`src/rtl/ram_sp_sync_read.sv`:
```
// ram_sp_sync_read: single-port RAM with synchronous write and registered-address read.
// The address is captured on every rising edge. data_out is a combinational read of the
// word at the captured address. Because of this, a write followed by a read of the same
// address shows the new data straight after the write edge (write-first).
// Optional build macro: MEM_CLEAR_ON_RESET_EN. When it is defined, a reset edge also
// zeroes every memory word.
`timescale 1ns/1ps
module ram_sp_sync_read #(
    parameter int DATA_WIDTH = 8,
    parameter int ADDR_WIDTH = 4,
    parameter int DEPTH      = 16
) (
    input  logic                  clk,
    input  logic                  rst_n,
    input  logic [DATA_WIDTH-1:0] data_in,
    input  logic [ADDR_WIDTH-1:0] address,
    input  logic                  write_en,
    output logic [DATA_WIDTH-1:0] data_out
);

    // The address decode assumes a full power-of-two array with no out-of-range slots.
    if (DEPTH != (1 << ADDR_WIDTH)) begin : g_depth_check
        $error("ram_sp_sync_read: DEPTH must equal 2**ADDR_WIDTH");
    end

    logic [DATA_WIDTH-1:0] r_mem [DEPTH];
    logic [ADDR_WIDTH-1:0] r_addr_q;
    logic                  w_wr;

    // A write is accepted only outside reset. During reset, data_in and address are dropped.
    assign w_wr = rst_n & write_en;

    // Address register: it loads on every cycle, including write cycles, so reads are write-first.
    always_ff @(posedge clk) begin
        if (!rst_n) begin
            r_addr_q <= '0;
        end else begin
            r_addr_q <= address;
        end
    end

`ifdef MEM_CLEAR_ON_RESET_EN
    // Memory array: a reset edge clears every word. Otherwise the addressed word is written.
    always_ff @(posedge clk) begin
        if (!rst_n) begin
            for (int i = 0; i < DEPTH; i++) begin
                r_mem[i] <= '0;
            end
        end else if (w_wr) begin
            r_mem[address] <= data_in;
        end
    end
`else
    // Memory array: reset does not touch the contents, so data from before reset survives it.
    always_ff @(posedge clk) begin
        if (w_wr) begin
            r_mem[address] <= data_in;
        end
    end
`endif

    // Unregistered read port. Address changes between edges cannot reach the output.
    assign data_out = r_mem[r_addr_q];

endmodule

```
`config.mk`:
```
export PLATFORM = asap7
export DESIGN_NAME = ram_sp_sync_read
export DESIGN_NICKNAME = d
export VERILOG_FILES = /design/src/rtl/ram_sp_sync_read.sv
export SDC_FILE = /design/constraint.sdc
export NUM_CORES = 1
export LEC_CHECK = 0
export BUFFER_PORTS_ARGS = -buffer_cell BUFx2_ASAP7_75t_R
export CORE_ASPECT_RATIO = 1.25
export CORE_MARGIN = 1
export CORE_UTILIZATION = 67
export CORNER = BC
export CTS_BUF_LIST = BUFx4_ASAP7_75t_R BUFx8_ASAP7_75t_R BUFx16f_ASAP7_75t_R
export CTS_CLUSTER_SIZE = 12
export DETAILED_ROUTE_END_ITERATION = 10
export PLACE_DENSITY = 0.87
export SLEW_MARGIN = 20
export SYNTH_ARGS = -nofsm -noshare
export SYNTH_HDL_FRONTEND = slang
export SYNTH_SLANG_ARGS = --single-unit
```
`constraint.sdc`:
```
# times in ps, capacitances in fF
create_clock -name clk -period 408 [get_ports clk]
set_input_delay 40.8 -clock clk [delete_from_list [all_inputs] [get_ports clk]]
set_output_delay 40.8 -clock clk [all_outputs]
set_load 5 [all_outputs]
```
`asap7_excerpts/config.mk`:
```
# Excerpt of asap7/config.mk
# A value set with ?= is a default, which the design's own settings replace.
export DONT_USE_CELLS          = *x1p*_ASAP7* *xp*_ASAP7*
export DONT_USE_CELLS          += SDF* ICG*
export MIN_ROUTING_LAYER       ?= M2
export MIN_CLK_ROUTING_LAYER   ?= M4
export MAX_ROUTING_LAYER       ?= M7
```
`asap7_excerpts/tech.lef`:
```
# Excerpt of asap7/lef/asap7_tech_1x_201209.lef
LAYER M1
  TYPE ROUTING ;
  DIRECTION VERTICAL ;
  PITCH 0.036 ;
  WIDTH 0.018 ;
END M1
LAYER M2
  TYPE ROUTING ;
  DIRECTION HORIZONTAL ;
  WIDTH 0.018 ;
  PITCH 0.045 0.036 ;
END M2
LAYER M3
  TYPE ROUTING ;
  DIRECTION VERTICAL ;
  PITCH 0.036 ;
  WIDTH 0.018 ;
END M3
LAYER M4
  TYPE ROUTING ;
  DIRECTION HORIZONTAL ;
  PITCH 0.048 ;
  WIDTH 0.024 ;
END M4
LAYER M5
  TYPE ROUTING ;
  DIRECTION VERTICAL ;
  PITCH 0.048 ;
  WIDTH 0.024 ;
END M5
LAYER M6
  TYPE ROUTING ;
  DIRECTION HORIZONTAL ;
  PITCH 0.064 ;
  WIDTH 0.032 ;
END M6
LAYER M7
  TYPE ROUTING ;
  DIRECTION VERTICAL ;
  PITCH 0.064 ;
  WIDTH 0.032 ;
  TYPE ROUTING ;
  DIRECTION VERTICAL ;
END M7
# Excerpt of asap7/lef/asap7sc7p5t_28_R_1x_220121a.lef
SITE asap7sc7p5t
  CLASS CORE ;
  SIZE 0.054 BY 0.270 ;
END asap7sc7p5t
```
`asap7_excerpts/setRC.tcl`:
```
# Excerpt of asap7/setRC.tcl
# kohm/um and fF/um, for estimates until the routed wires are extracted.
set_layer_rc -layer M2 -resistance 4.62311E-02 -capacitance 1.84542E-01
set_layer_rc -layer M3 -resistance 3.63251E-02 -capacitance 1.53955E-01
set_layer_rc -layer M4 -resistance 2.03083E-02 -capacitance 1.89434E-01
set_layer_rc -layer M5 -resistance 1.93005E-02 -capacitance 1.71593E-01
set_layer_rc -layer M6 -resistance 1.18619E-02 -capacitance 1.76146E-01
set_layer_rc -layer M7 -resistance 1.25311E-02 -capacitance 1.47030E-01
set_wire_rc -signal -resistance 3.23151E-02 -capacitance 1.73323E-01
set_wire_rc -clock -resistance 5.13971E-02 -capacitance 1.44549E-01
```
`asap7_excerpts/cells.lib`:
```
/* An excerpt, not the whole library; the values are those that the flow read. Cells: for some kinds
   of gate, the type with the most total area after synthesis of the first run. It also covers part
   of the worst setup path after synthesis of the first run. Delay tables are given for some arcs of
   that path. All files have the units and conditions of the first. Other cells, attributes and
   tables are omitted. */
/* asap7/lib/NLDM/asap7sc7p5t_AO_RVT_FF_nldm_211120.lib.gz */
library (asap7sc7p5t_AO_RVT_FF_nldm_211120) {
  delay_model : table_lookup;
  capacitive_load_unit (1,ff);
  leakage_power_unit : "1pW";
  time_unit : "1ps";
  voltage_unit : "1V";
  nom_temperature : 0;
  nom_voltage : 0.77;
  operating_conditions (PVT_0P77V_0C) {
    process : 1;
    temperature : 0;
    voltage : 0.77;
  }
  cell (AO21x1_ASAP7_75t_R) {
    area : 0.08748;
    leakage_power () {
      value : 82.0151;
    }
    pin (Y) {
      direction : output;
      function : "(A1 * A2) + (B)";
    }
    pin (A1) {
      direction : input;
      capacitance : 0.620008;
    }
    pin (A2) {
      direction : input;
      capacitance : 0.634173;
    }
    pin (B) {
      direction : input;
      capacitance : 0.634463;
    }
  }
}
/* asap7/lib/NLDM/asap7sc7p5t_INVBUF_RVT_FF_nldm_220122.lib.gz */
library (asap7sc7p5t_INVBUF_RVT_FF_nldm_211120) {
  lu_table_template (delay_template_7x7_x1) {
    variable_1 : input_net_transition;
    variable_2 : total_output_net_capacitance;
  }
  cell (INVx1_ASAP7_75t_R) {
    area : 0.04374;
    pin (Y) {
      direction : output;
      function : "!A";
      timing () {
        related_pin : "A";
        timing_sense : negative_unate;
        timing_type : combinational;
        cell_fall (delay_template_7x7_x1) {
          index_1 ("5, 10, 20, 40, 80, 160, 320");
          index_2 ("0.72, 1.44, 2.88, 5.76, 11.52, 23.04, 46.08");
          values ( \
            "4.69356, 6.37879, 9.72935, 16.3992, 29.7051, 56.2699, 109.458", \
            "5.91043, 7.93671, 11.3697, 17.9746, 31.2557, 57.8164, 110.967", \
            "7.4414, 10.1602, 14.3589, 21.2492, 34.4354, 61.0358, 114.182", \
            "9.35102, 13.0167, 18.6943, 27.2499, 40.9069, 67.4718, 120.526", \
            "11.6061, 16.525, 24.021, 35.6269, 53.035, 80.1167, 133.667", \
            "14.0438, 20.6049, 30.6629, 45.8437, 69.4384, 104.651, 159.314", \
            "15.9662, 24.7547, 38.2493, 58.9832, 90.5531, 137.12, 207.424" \
          );
        }
      }
    }
    pin (A) {
      direction : input;
      capacitance : 0.683716;
    }
  }
}
/* asap7/lib/NLDM/asap7sc7p5t_OA_RVT_FF_nldm_211120.lib.gz */
library (asap7sc7p5t_OA_RVT_FF_nldm_211120) {
  cell (OA21x2_ASAP7_75t_R) {
    area : 0.10206;
    leakage_power () {
      value : 118.393;
    }
    pin (Y) {
      direction : output;
      function : "(A1 * B) + (A2 * B)";
    }
    pin (A1) {
      direction : input;
      capacitance : 0.618357;
    }
    pin (A2) {
      direction : input;
      capacitance : 0.64849;
    }
    pin (B) {
      direction : input;
      capacitance : 0.636321;
    }
  }
}
/* asap7/lib/NLDM/asap7sc7p5t_SIMPLE_RVT_FF_nldm_211120.lib.gz */
library (asap7sc7p5t_SIMPLE_RVT_FF_nldm_250407) {
  lu_table_template (delay_template_7x7) {
    variable_1 : input_net_transition;
    variable_2 : total_output_net_capacitance;
  }
  cell (AND2x2_ASAP7_75t_R) {
    area : 0.08748;
    pin (Y) {
      direction : output;
      function : "(A * B)";
      timing () {
        related_pin : "A";
        timing_sense : positive_unate;
        timing_type : combinational;
        cell_fall (delay_template_7x7) {
          index_1 ("5, 10, 20, 40, 80, 160, 320");
          index_2 ("1.44, 2.88, 5.76, 11.52, 23.04, 46.08, 92.16");
          values ( \
            "14.7889, 17.0451, 20.8803, 27.86, 41.3652, 68.1907, 121.715", \
            "16.4898, 18.7461, 22.5859, 29.5735, 43.0813, 69.8785, 123.438", \
            "19.8157, 22.0731, 25.917, 32.9184, 46.4411, 73.2667, 126.787", \
            "25.0816, 27.4386, 31.3662, 38.4146, 51.9648, 78.7589, 132.277", \
            "32.54, 35.0937, 39.1746, 46.3279, 59.9448, 86.7175, 140.217", \
            "43.3031, 46.1448, 50.5439, 57.8752, 71.442, 98.2539, 151.8", \
            "59.4116, 62.6412, 67.507, 75.2738, 89.032, 115.719, 169.205" \
          );
        }
      }
    }
    pin (A) {
      direction : input;
      capacitance : 0.565527;
    }
    pin (B) {
      direction : input;
      capacitance : 0.577011;
    }
  }
  cell (NAND2x1_ASAP7_75t_R) {
    area : 0.08748;
    cell_leakage_power : 73.0228;
    leakage_power () {
      value : 73.0228;
    }
    pin (Y) {
      direction : output;
      function : "(!A) + (!B)";
    }
    pin (A) {
      direction : input;
      capacitance : 1.07898;
    }
    pin (B) {
      direction : input;
      capacitance : 1.08055;
    }
  }
  cell (NOR2x1_ASAP7_75t_R) {
    area : 0.08748;
    cell_leakage_power : 45.8729;
    leakage_power () {
      value : 45.8729;
    }
    pin (Y) {
      direction : output;
      function : "(!A * !B)";
    }
    pin (A) {
      direction : input;
      capacitance : 1.08944;
    }
    pin (B) {
      direction : input;
      capacitance : 1.10419;
    }
  }
}
/* asap7/lib/NLDM/asap7sc7p5t_SEQ_RVT_FF_nldm_220123.lib */
library (asap7sc7p5t_SEQ_RVT_FF_nldm_220123) {
  cell (DFFHQNx1_ASAP7_75t_R) {
    area : 0.2916;
    leakage_power () {
      value : 150.698;
    }
    pin (QN) {
      direction : output;
      function : "IQN";
    }
    pin (CLK) {
      direction : input;
      capacitance : 0.52201;
    }
    pin (D) {
      direction : input;
      capacitance : 0.62135;
    }
    ff (IQN,IQNN) {
      clocked_on : "CLK";
      next_state : "!D";
    }
  }
}
```
---- After elaboration in Yosys (flattened, before gate mapping) ----
Memory sizes are Yosys's and may differ from the RTL's. A register that Yosys moved wholly into a read port is not among the register bits.
Cells that the tools add are included.
storage, ports and cells
  register bits after elaboration ......... 0
  memory bits (writable) .................. 128
  bits of input ports ..................... 15
  output and inout bits ................... 8
  word-level logic and storage cells ...... 5
  memories ................................ 1
memory list
  name   words  width  rd ports  clocked after memory_dff  write ports  RTL line  text
  r_mem  16     8      1         1                         1            26        logic [DATA_WIDTH-1:0] r_mem [DEPTH];
cells by class
  muxes and demuxes ....................... 3
  bitwise logic cells ..................... 1
operators with widths
  cell           number
  $mux W4        1
  $mux W1        2
  $and A1 B1 Y1  1

---- Logic depth before layout (Yosys ltp) ----
Gate-level depths: netlist of the first run.
  depth after elaboration ................. 3
  gate-level depth with buffers ........... 7
  gate-level depth less buffers ........... 4

---- Worst setup path before layout of the first run ----
Ideal clock, no wire load.
  kind .................................... register -> output
  start ................................... reg with a tool-made name
  end ..................................... out data_out[0]
  arrival ................................. 157.4 ps
  data required time ...................... 367.2 ps
  slack ................................... 209.8 ps
  cell stages (with the launch flop) ...... 6
  path buffers ............................ 1
  path through ............................ DFFHQNx1 INVx1 BUFx2 OA211x2 OA33x2 AND2x2
RTL lines
  element    RTL line  text
  to (decl)  18        output logic [DATA_WIDTH-1:0] data_out

---- Use of the excerpt's cells after synthesis of the first run ----
cells by type
  library cell      number  area of all instances (um^2)
  DFFHQNx1          132     38.491
  NAND2x1           147     12.860
  OA21x2            80      8.165
  NOR2x1            49      4.287
  AO21x1            42      3.674
  INVx1             69      3.018
  AND2x2            12      1.050
  other types (17)  171     20.499
  all cells         702     92.044

---- Cell delays on the worst setup path before layout of the first run ----
Ideal clock, no wire load.
launch
  kind .................................... register -> output
  clock arrival at the launching flip-flop .. 0.0 ps
arcs
  library cell  timing arc  transitions  input transition (ps)  fanout  load capacitance (fF)  cell delay (ps)  arrival at the output (ps)
  DFFHQNx1      CLK->QN     rise->rise   0.0                    6       3.31                   42.3             42.3
  INVx1         A->Y        rise->fall   28.3                   5       2.61                   15.3             57.6
  BUFx2         A->Y        fall->fall   19.0                   10      4.39                   22.1             79.7
  OA211x2       C->Y        fall->fall   14.2                   1       0.55                   28.2             107.9
  OA33x2        A2->Y       fall->fall   9.0                    1       0.55                   28.0             135.9
  AND2x2        A->Y        fall->fall   9.8                    1       5.00                   21.5             157.4
at the end point
  arrival ................................. 157.4 ps
  data required time ...................... 367.2 ps
  slack ................................... 209.8 ps

==> results of run 1 <==
## cell type report
class,instances,share of cell area [%]
clock buffers,24,6.91
clock inverters,7,0.448
inverters,70,3.15
multi-input cells,437,43.7
flip-flops and latches,132,39.4
well taps,96,2.86
repair buffers,45,3.48
## cell families after synthesis
group / count (synthesis) / share of synthesized area, %
simple gates: 229 / 22.3
compound gates: 208 / 24.2
buf+inv: 133 / 11.8
flops: 132 / 41.8
## placed cells by master (no fill, tap or decap), drive strengths merged
master	synthesis	routed
INV	70	77
BUF	63	69
OR2	2	2
OR4	2	2
OR5	8	8
NOR2	49	49
OA33	16	16
OA21	80	80
AO21	48	48
AND4	2	2
NAND2	148	148
AND2	13	13
OA211	64	64
DFFHQN	132	132
AND3	5	5
## what timing repair did
action | 4_1_cts | 5_1_grt
hold endpoints to repair | 112 | 2
setup endpoints to repair | 0 | 0
hold buffers | 17 | 2
## cell usage after synthesis
master,n
AO21x1,42
BUFx4f,3
BUFx12f,8
DFFHQNx1,132
AND4x1,1
OR2x2,2
OA33x2,16
AO21x2,6
OA21x2,80
BUFx3,13
AND4x2,1
OA211x2,64
BUFx6f,18
NAND2x1,147
BUFx2,21
NAND2x2,1
INVx1,69
AND2x6,1
AND3x1,5
NOR2x1,49
OR5x1,8
OR4x1,2
INVx2,1
AND2x2,12
## worst max-delay path by stage
stage,start,depth (start not counted),to,slack [ps]
after floorplan,register,5,data_out[0],210
after global placement,register,6,data_out[1],122
after detailed placement,register,6,data_out[7],113
after CTS,register,6,data_out[7],29
after global routing,register,6,data_out[7],11
final,register,6,data_out[7],20
## layer usage
metal  routed length, um  part of all wire, %  up-vias  GRT usage, %
M3                   820                   51      362          22.0
M5                    22                  1.4        0          2.58
M6                     0                    0        0             0
M7                     0                    0        -             0
M4                   166                   10       22          3.31
M1                     -                    -     2342             -
M2                   605                   37     3281          25.2
## power by group
group          internal (mW)  total, mW  switching, mW
sequential             0.657      0.742         0.0846
combinational          0.208      0.343          0.135
clock                  0.488      0.714          0.226
## through the flow
| step | worst slack [ps] | total power [mW] | utilization [%] |
|---|---|---|---|
| finish | 19.8 | 1.80 | 72.3 |
| global placement | 122 | 1.08 | 66.0 |
| detailed placement | 113 | 1.09 | 66.0 |
| global route | 11.3 | 1.84 | 72.3 |
| CTS | 28.8 | 1.80 | 72.2 |
| floorplan | 210 | 1.06 | - |
## critical path: stages (launching register included)
cell      delay [ps]
DFFHQNx1          36
BUFx3             28
INVx1             69
OA211x2           59
OA33x2            30
AND2x2            15
BUFx2             19
==> impl_metrics.py, run 1 <==
metrics = {
    "status": {
        "status": "complete, no violations",
    },
    "die": {
        "die_w_um": 12.5,
        "floorplan.initialDensity_pct": 68.1,
        "num_io_pins": 23,
        "die_h_um": 15.1,
        "die_area_sq_um": 189,
        "rows": 48,
        "core-area_sq_um": 135,
    },
    "routing": {
        "vias": 6007,
        "viasPerCell": 7.41,
        "wl_um": 1610,
        "drt_pre_antenna_iters": 4,
        "drt-initial-drc-count": 189,
        "wl_per_cell_um": 1.99,
        "ant_nets": 0,
        "post-route-drc-count": 0,
    },
    "finish": {
        "multi_input_area_sq_um": 42.7,
        "largest_reg_flops": 128,
        "regMostFlops": "r_mem",
        "areaGrowthSynthToFinish_pct": 6.16,
        "fillCellCount": 629,
        "top_regs": "r_mem: 128 flops",
        "seq_area_sq_um": 38.5,
        "stdcell_count": 811,
        "fin_area_sq_um": 97.7,
        "num_antenna_cells": 0,
        "layout-drive-gt1-share_pct": 36.5,
        "nNetsFinal": 718,
    },
    "placed_design": {
        "dp.cells": 761,
        "io_buffer_count": 22,
        "post_dp_cell_area_sq_um": 89.1,
        "gp_congestion": 0.594,
        "dpl.hpwl_um": 1040,
    },
    "sta": {
        "slew_headroom_pct": 56.2,
        "min_period_over_period_pct": 95.1,
        "fin_crit_ps": 388,
        "tns_ps": 0,
        "finalHoldViolations": 0,
        "max_freq_mhz": 2580,
        "setup_viol": 0,
        "tightestPinTransition_ps": 140,
        "whs_ps": 6.88,
        "fin_skew_ps": 0,
        "rsz0062_at_grt": "no",
        "slew_violations": 0,
    },
    "global_route": {
        "grtUsageTotal_pct": 10.9,
        "grt_max_degree": 49,
        "grt_pass1_vias": 5440,
        "grt_pass1_wl_um": 2620,
        "grt_overflow_total": 0,
    },
    "clock_tree": {
        "htreeDepth": 4,
        "cts.path.max_buffers": 2,
        "clockRootBuffer": "BUFx4",
        "postCtsResizedCells": 0,
        "clk_latency_ps": 78,
        "clkSinkCount": 132,
        "cts_tree": "done",
        "cts_setup_buffers": 0,
        "cts_buffers": 17,
        "clk_pin_slew_worst_paths_ps": 10,
    },
    "hold_path": {
        "hold_class": "in -> reg",
        "hold_depth": 3,
        "min_to": "r_mem[11][3]",
        "worstHoldStart": "data_in[3]",
    },
    "synthesis": {
        "syn_nets": 717,
        "synth_top_area_share_pct": 41.8,
        "ys_ff_latch": 132,
        "ys_warn_count": 1,
        "syn_area_sq_um": 92.0,
        "netlist_instances": 702,
        "synth_cell_types": 24,
        "yosysSeqAreaShare_pct": 41.8,
        "synth_area_per_cell_sq_um": 0.131,
        "synth_top_cell_by_area": "DFFHQNx1",
        "synthTopCellsByArea": "DFFHQNx1 42%, NAND2x1 14%, OA21x2 8.9%, OA211x2 8.1%, NOR2x1 4.7%",
    },
    "critical_path": {
        "rr_worst_depth": 2,
        "reg2reg_to": "r_mem[9][1]",
        "critPathMaxFanout": 33,
        "cp.arrival_ps": 347,
        "reg2reg_slack_ps": 327,
        "r2r-start": "r_mem[9][1]",
        "critPathCaptureType": "output pin",
        "crit_type": "reg -> out",
        "startpoint_type": "register",
        "cp.required_ps": 367,
    },
    "run": {
        "maxCapViolCount": 0,
    },
    "power": {
        "power_density_nw_per_um2": 18400,
        "ir_drop_mv": 8.89,
        "total_leakage_power_nw": 61.0,
    },
}
No activity file was read; power rests on OpenSTA's default activity.
==> run 2: changes to the inputs <==
BUFFER_PORTS_ARGS = -buffer_cell BUFx4_ASAP7_75t_R   (was -buffer_cell BUFx2_ASAP7_75t_R)
==> impl_metrics.py, run 2 (synthesis gave the netlist of run 1 again) <==
metrics = {
    "placed_design": {
        "dpl.hpwl_um": 1010,
        "dp.cells": 759,
        "gp_congestion": 0.543,
        "io_buffer_count": 22,
        "dp_slack_ps": 116,
    },
    "critical_path": {
        "cp.required_ps": 367,
        "critPathSlowestCell": "DFFHQNx3",
        "r2r-start": "r_mem[8][0]",
        "startpoint_type": "register",
        "crit_chain": "BUFx24, OA211x2, OA33x2, AND2x2, BUFx4",
        "crit_type": "reg -> out",
        "reg2reg_slack_ps": 327,
        "critPathCaptureType": "output pin",
        "rr_worst_depth": 2,
        "critPathMaxFanout": 93,
        "cp.arrival_ps": 366,
        "slowest_delay_ps": 83,
        "reg2reg_to": "r_mem[8][0]",
    },
    "routing": {
        "vias": 5959,
        "post-route-drc-count": 0,
        "viasPerCell": 7.36,
        "ant_nets": 0,
        "wl_per_cell_um": 1.96,
        "wl_m4_um": 141,
        "wl_m3_um": 809,
        "drt_pre_antenna_iters": 4,
        "wl_um": 1590,
        "m2Wirelength_um": 603,
        "drt-initial-drc-count": 137,
    },
    "die": {
        "core-area_sq_um": 135,
        "num_io_pins": 23,
        "rows": 48,
        "die_h_um": 15.1,
        "die_area_sq_um": 189,
        "floorplan.initialDensity_pct": 68.1,
        "die_w_um": 12.5,
    },
    "global_route": {
        "grtUsageTotal_pct": 10.7,
        "grt_pass1_wl_um": 2580,
        "grt_pass1_vias": 5469,
        "grt_overflow_total": 0,
        "grt_max_degree": 94,
    },
    "finish": {
        "layout-drive-gt1-share_pct": 36.4,
        "stdcell_count": 810,
        "regMostFlops": "r_mem",
        "seq_area_sq_um": 38.5,
        "num_antenna_cells": 0,
        "final_common_cell": "NAND2x1",
        "multi_input_area_sq_um": 42.7,
        "final_util_pct": 72.5,
        "largest_reg_flops": 128,
        "nNetsFinal": 716,
        "areaGrowthSynthToFinish_pct": 6.40,
        "fillCellCount": 609,
        "layout_common_cells": "147 x NAND2x1, 131 x DFFHQNx1, 80 x OA21x2",
        "top_regs": "r_mem: 128 flops",
    },
    "hold_path": {
        "min_to": "r_mem[8][7]",
        "worstHoldStart": "data_in[7]",
        "hold_depth": 3,
        "hold_class": "in -> reg",
    },
    "power": {
        "power_mw": 1.76,
        "total_leakage_power_nw": 61.6,
        "ir_drop_mv": 8.19,
        "power_density_nw_per_um2": 17900,
    },
    "sta": {
        "setup_slack_ps": 1.44,
        "tightestPinTransition_ps": 140,
        "slew_headroom_pct": 56.2,
        "rsz0062_at_grt": "no",
        "slew_violations": 0,
        "min_period_over_period_pct": 99.6,
        "fin_crit_ps": 407,
        "setup_viol": 0,
        "fin_skew_ps": 0,
        "max_freq_mhz": 2460,
        "tns_ps": 0,
        "finalHoldViolations": 0,
    },
    "clock_tree": {
        "htreeDepth": 4,
        "cts_buffers": 17,
        "clockRootBuffer": "BUFx4",
        "clk_latency_ps": 75,
        "clk_pin_slew_worst_paths_ps": 10,
        "cts_setup_buffers": 0,
        "cts_tree": "done",
        "clkSinkCount": 132,
        "cts.path.max_buffers": 2,
    },
    "status": {
        "status": "complete, no violations",
    },
    "run": {
        "maxCapViolCount": 0,
    },
}
## run 2: cell types whose count changed in the layout (fill, tap and decap cells not counted), sizes merged
cell and change:
BUF -3, INV +2
## run 2: area by class of cell
cell class / instances / share of cell area [%]
inverter: 70 / 3.14
clock inverter: 9 / 0.670
tap: 96 / 2.86
sequential: 132 / 39.3
timing repair buffer: 43 / 4.24
multi-input combinational: 437 / 43.6
clock buffer: 23 / 6.12
## run 2: timing repair
| action | in CTS | in global routing |
|---|---|---|
| gates resized for setup | 0 | 0 |
| hold buffers | 19 | 0 |
| hold endpoints to repair | 132 | 0 |
## run 2: metal layers
layer  vias to the layer above  track usage, %  share of wire, %
M1                        2339               -                 -
M5                           0            2.95               2.0
M6                           0               0                 0
M3                         329            21.6                51
M7                           -               0                 0
M4                          41            3.05               8.9
M2                        3250            24.5                38
## run 2: how the worst max path moves through the flow
| stage | startpoint | endpoint | slack [ps] | cells after the start |
|---|---|---|---|---|
| 6_report | register | data_out[5] | 1 | 5 |
| 5_1_grt | register | data_out[4] | 11 | 5 |
| 4_1_cts | register | data_out[5] | 30 | 6 |
| 3_5_place_dp | register | data_out[3] | 116 | 6 |
| 3_3_place_gp | register | data_out[0] | 119 | 6 |
| 2_1_floorplan | register | data_out[0] | 210 | 5 |
## run 2: power breakdown
group	switching [mW]	total, mW	internal [mW]
logic	0.133	0.348	0.214
clock network	0.225	0.665	0.440
registers	0.0856	0.743	0.657
## run 2: through the flow
step / area, sq um / hold WS (ps)
2_1_floorplan: 92.0 / 43.0
3_3_place_gp: 89.9 / 44.9
3_5_place_dp: 89.9 / 44.9
4_1_cts: 97.9 / 3.93
5_1_grt: 97.9 / 1.55
6_report: 97.9 / 1.51
## run 2: worst max-delay path: cells and delay by family (launching register included)
family          cells  cell delay (ps)
compound gates      2               77
buf+inv             2               62
flops               1               83
simple gates        1               15
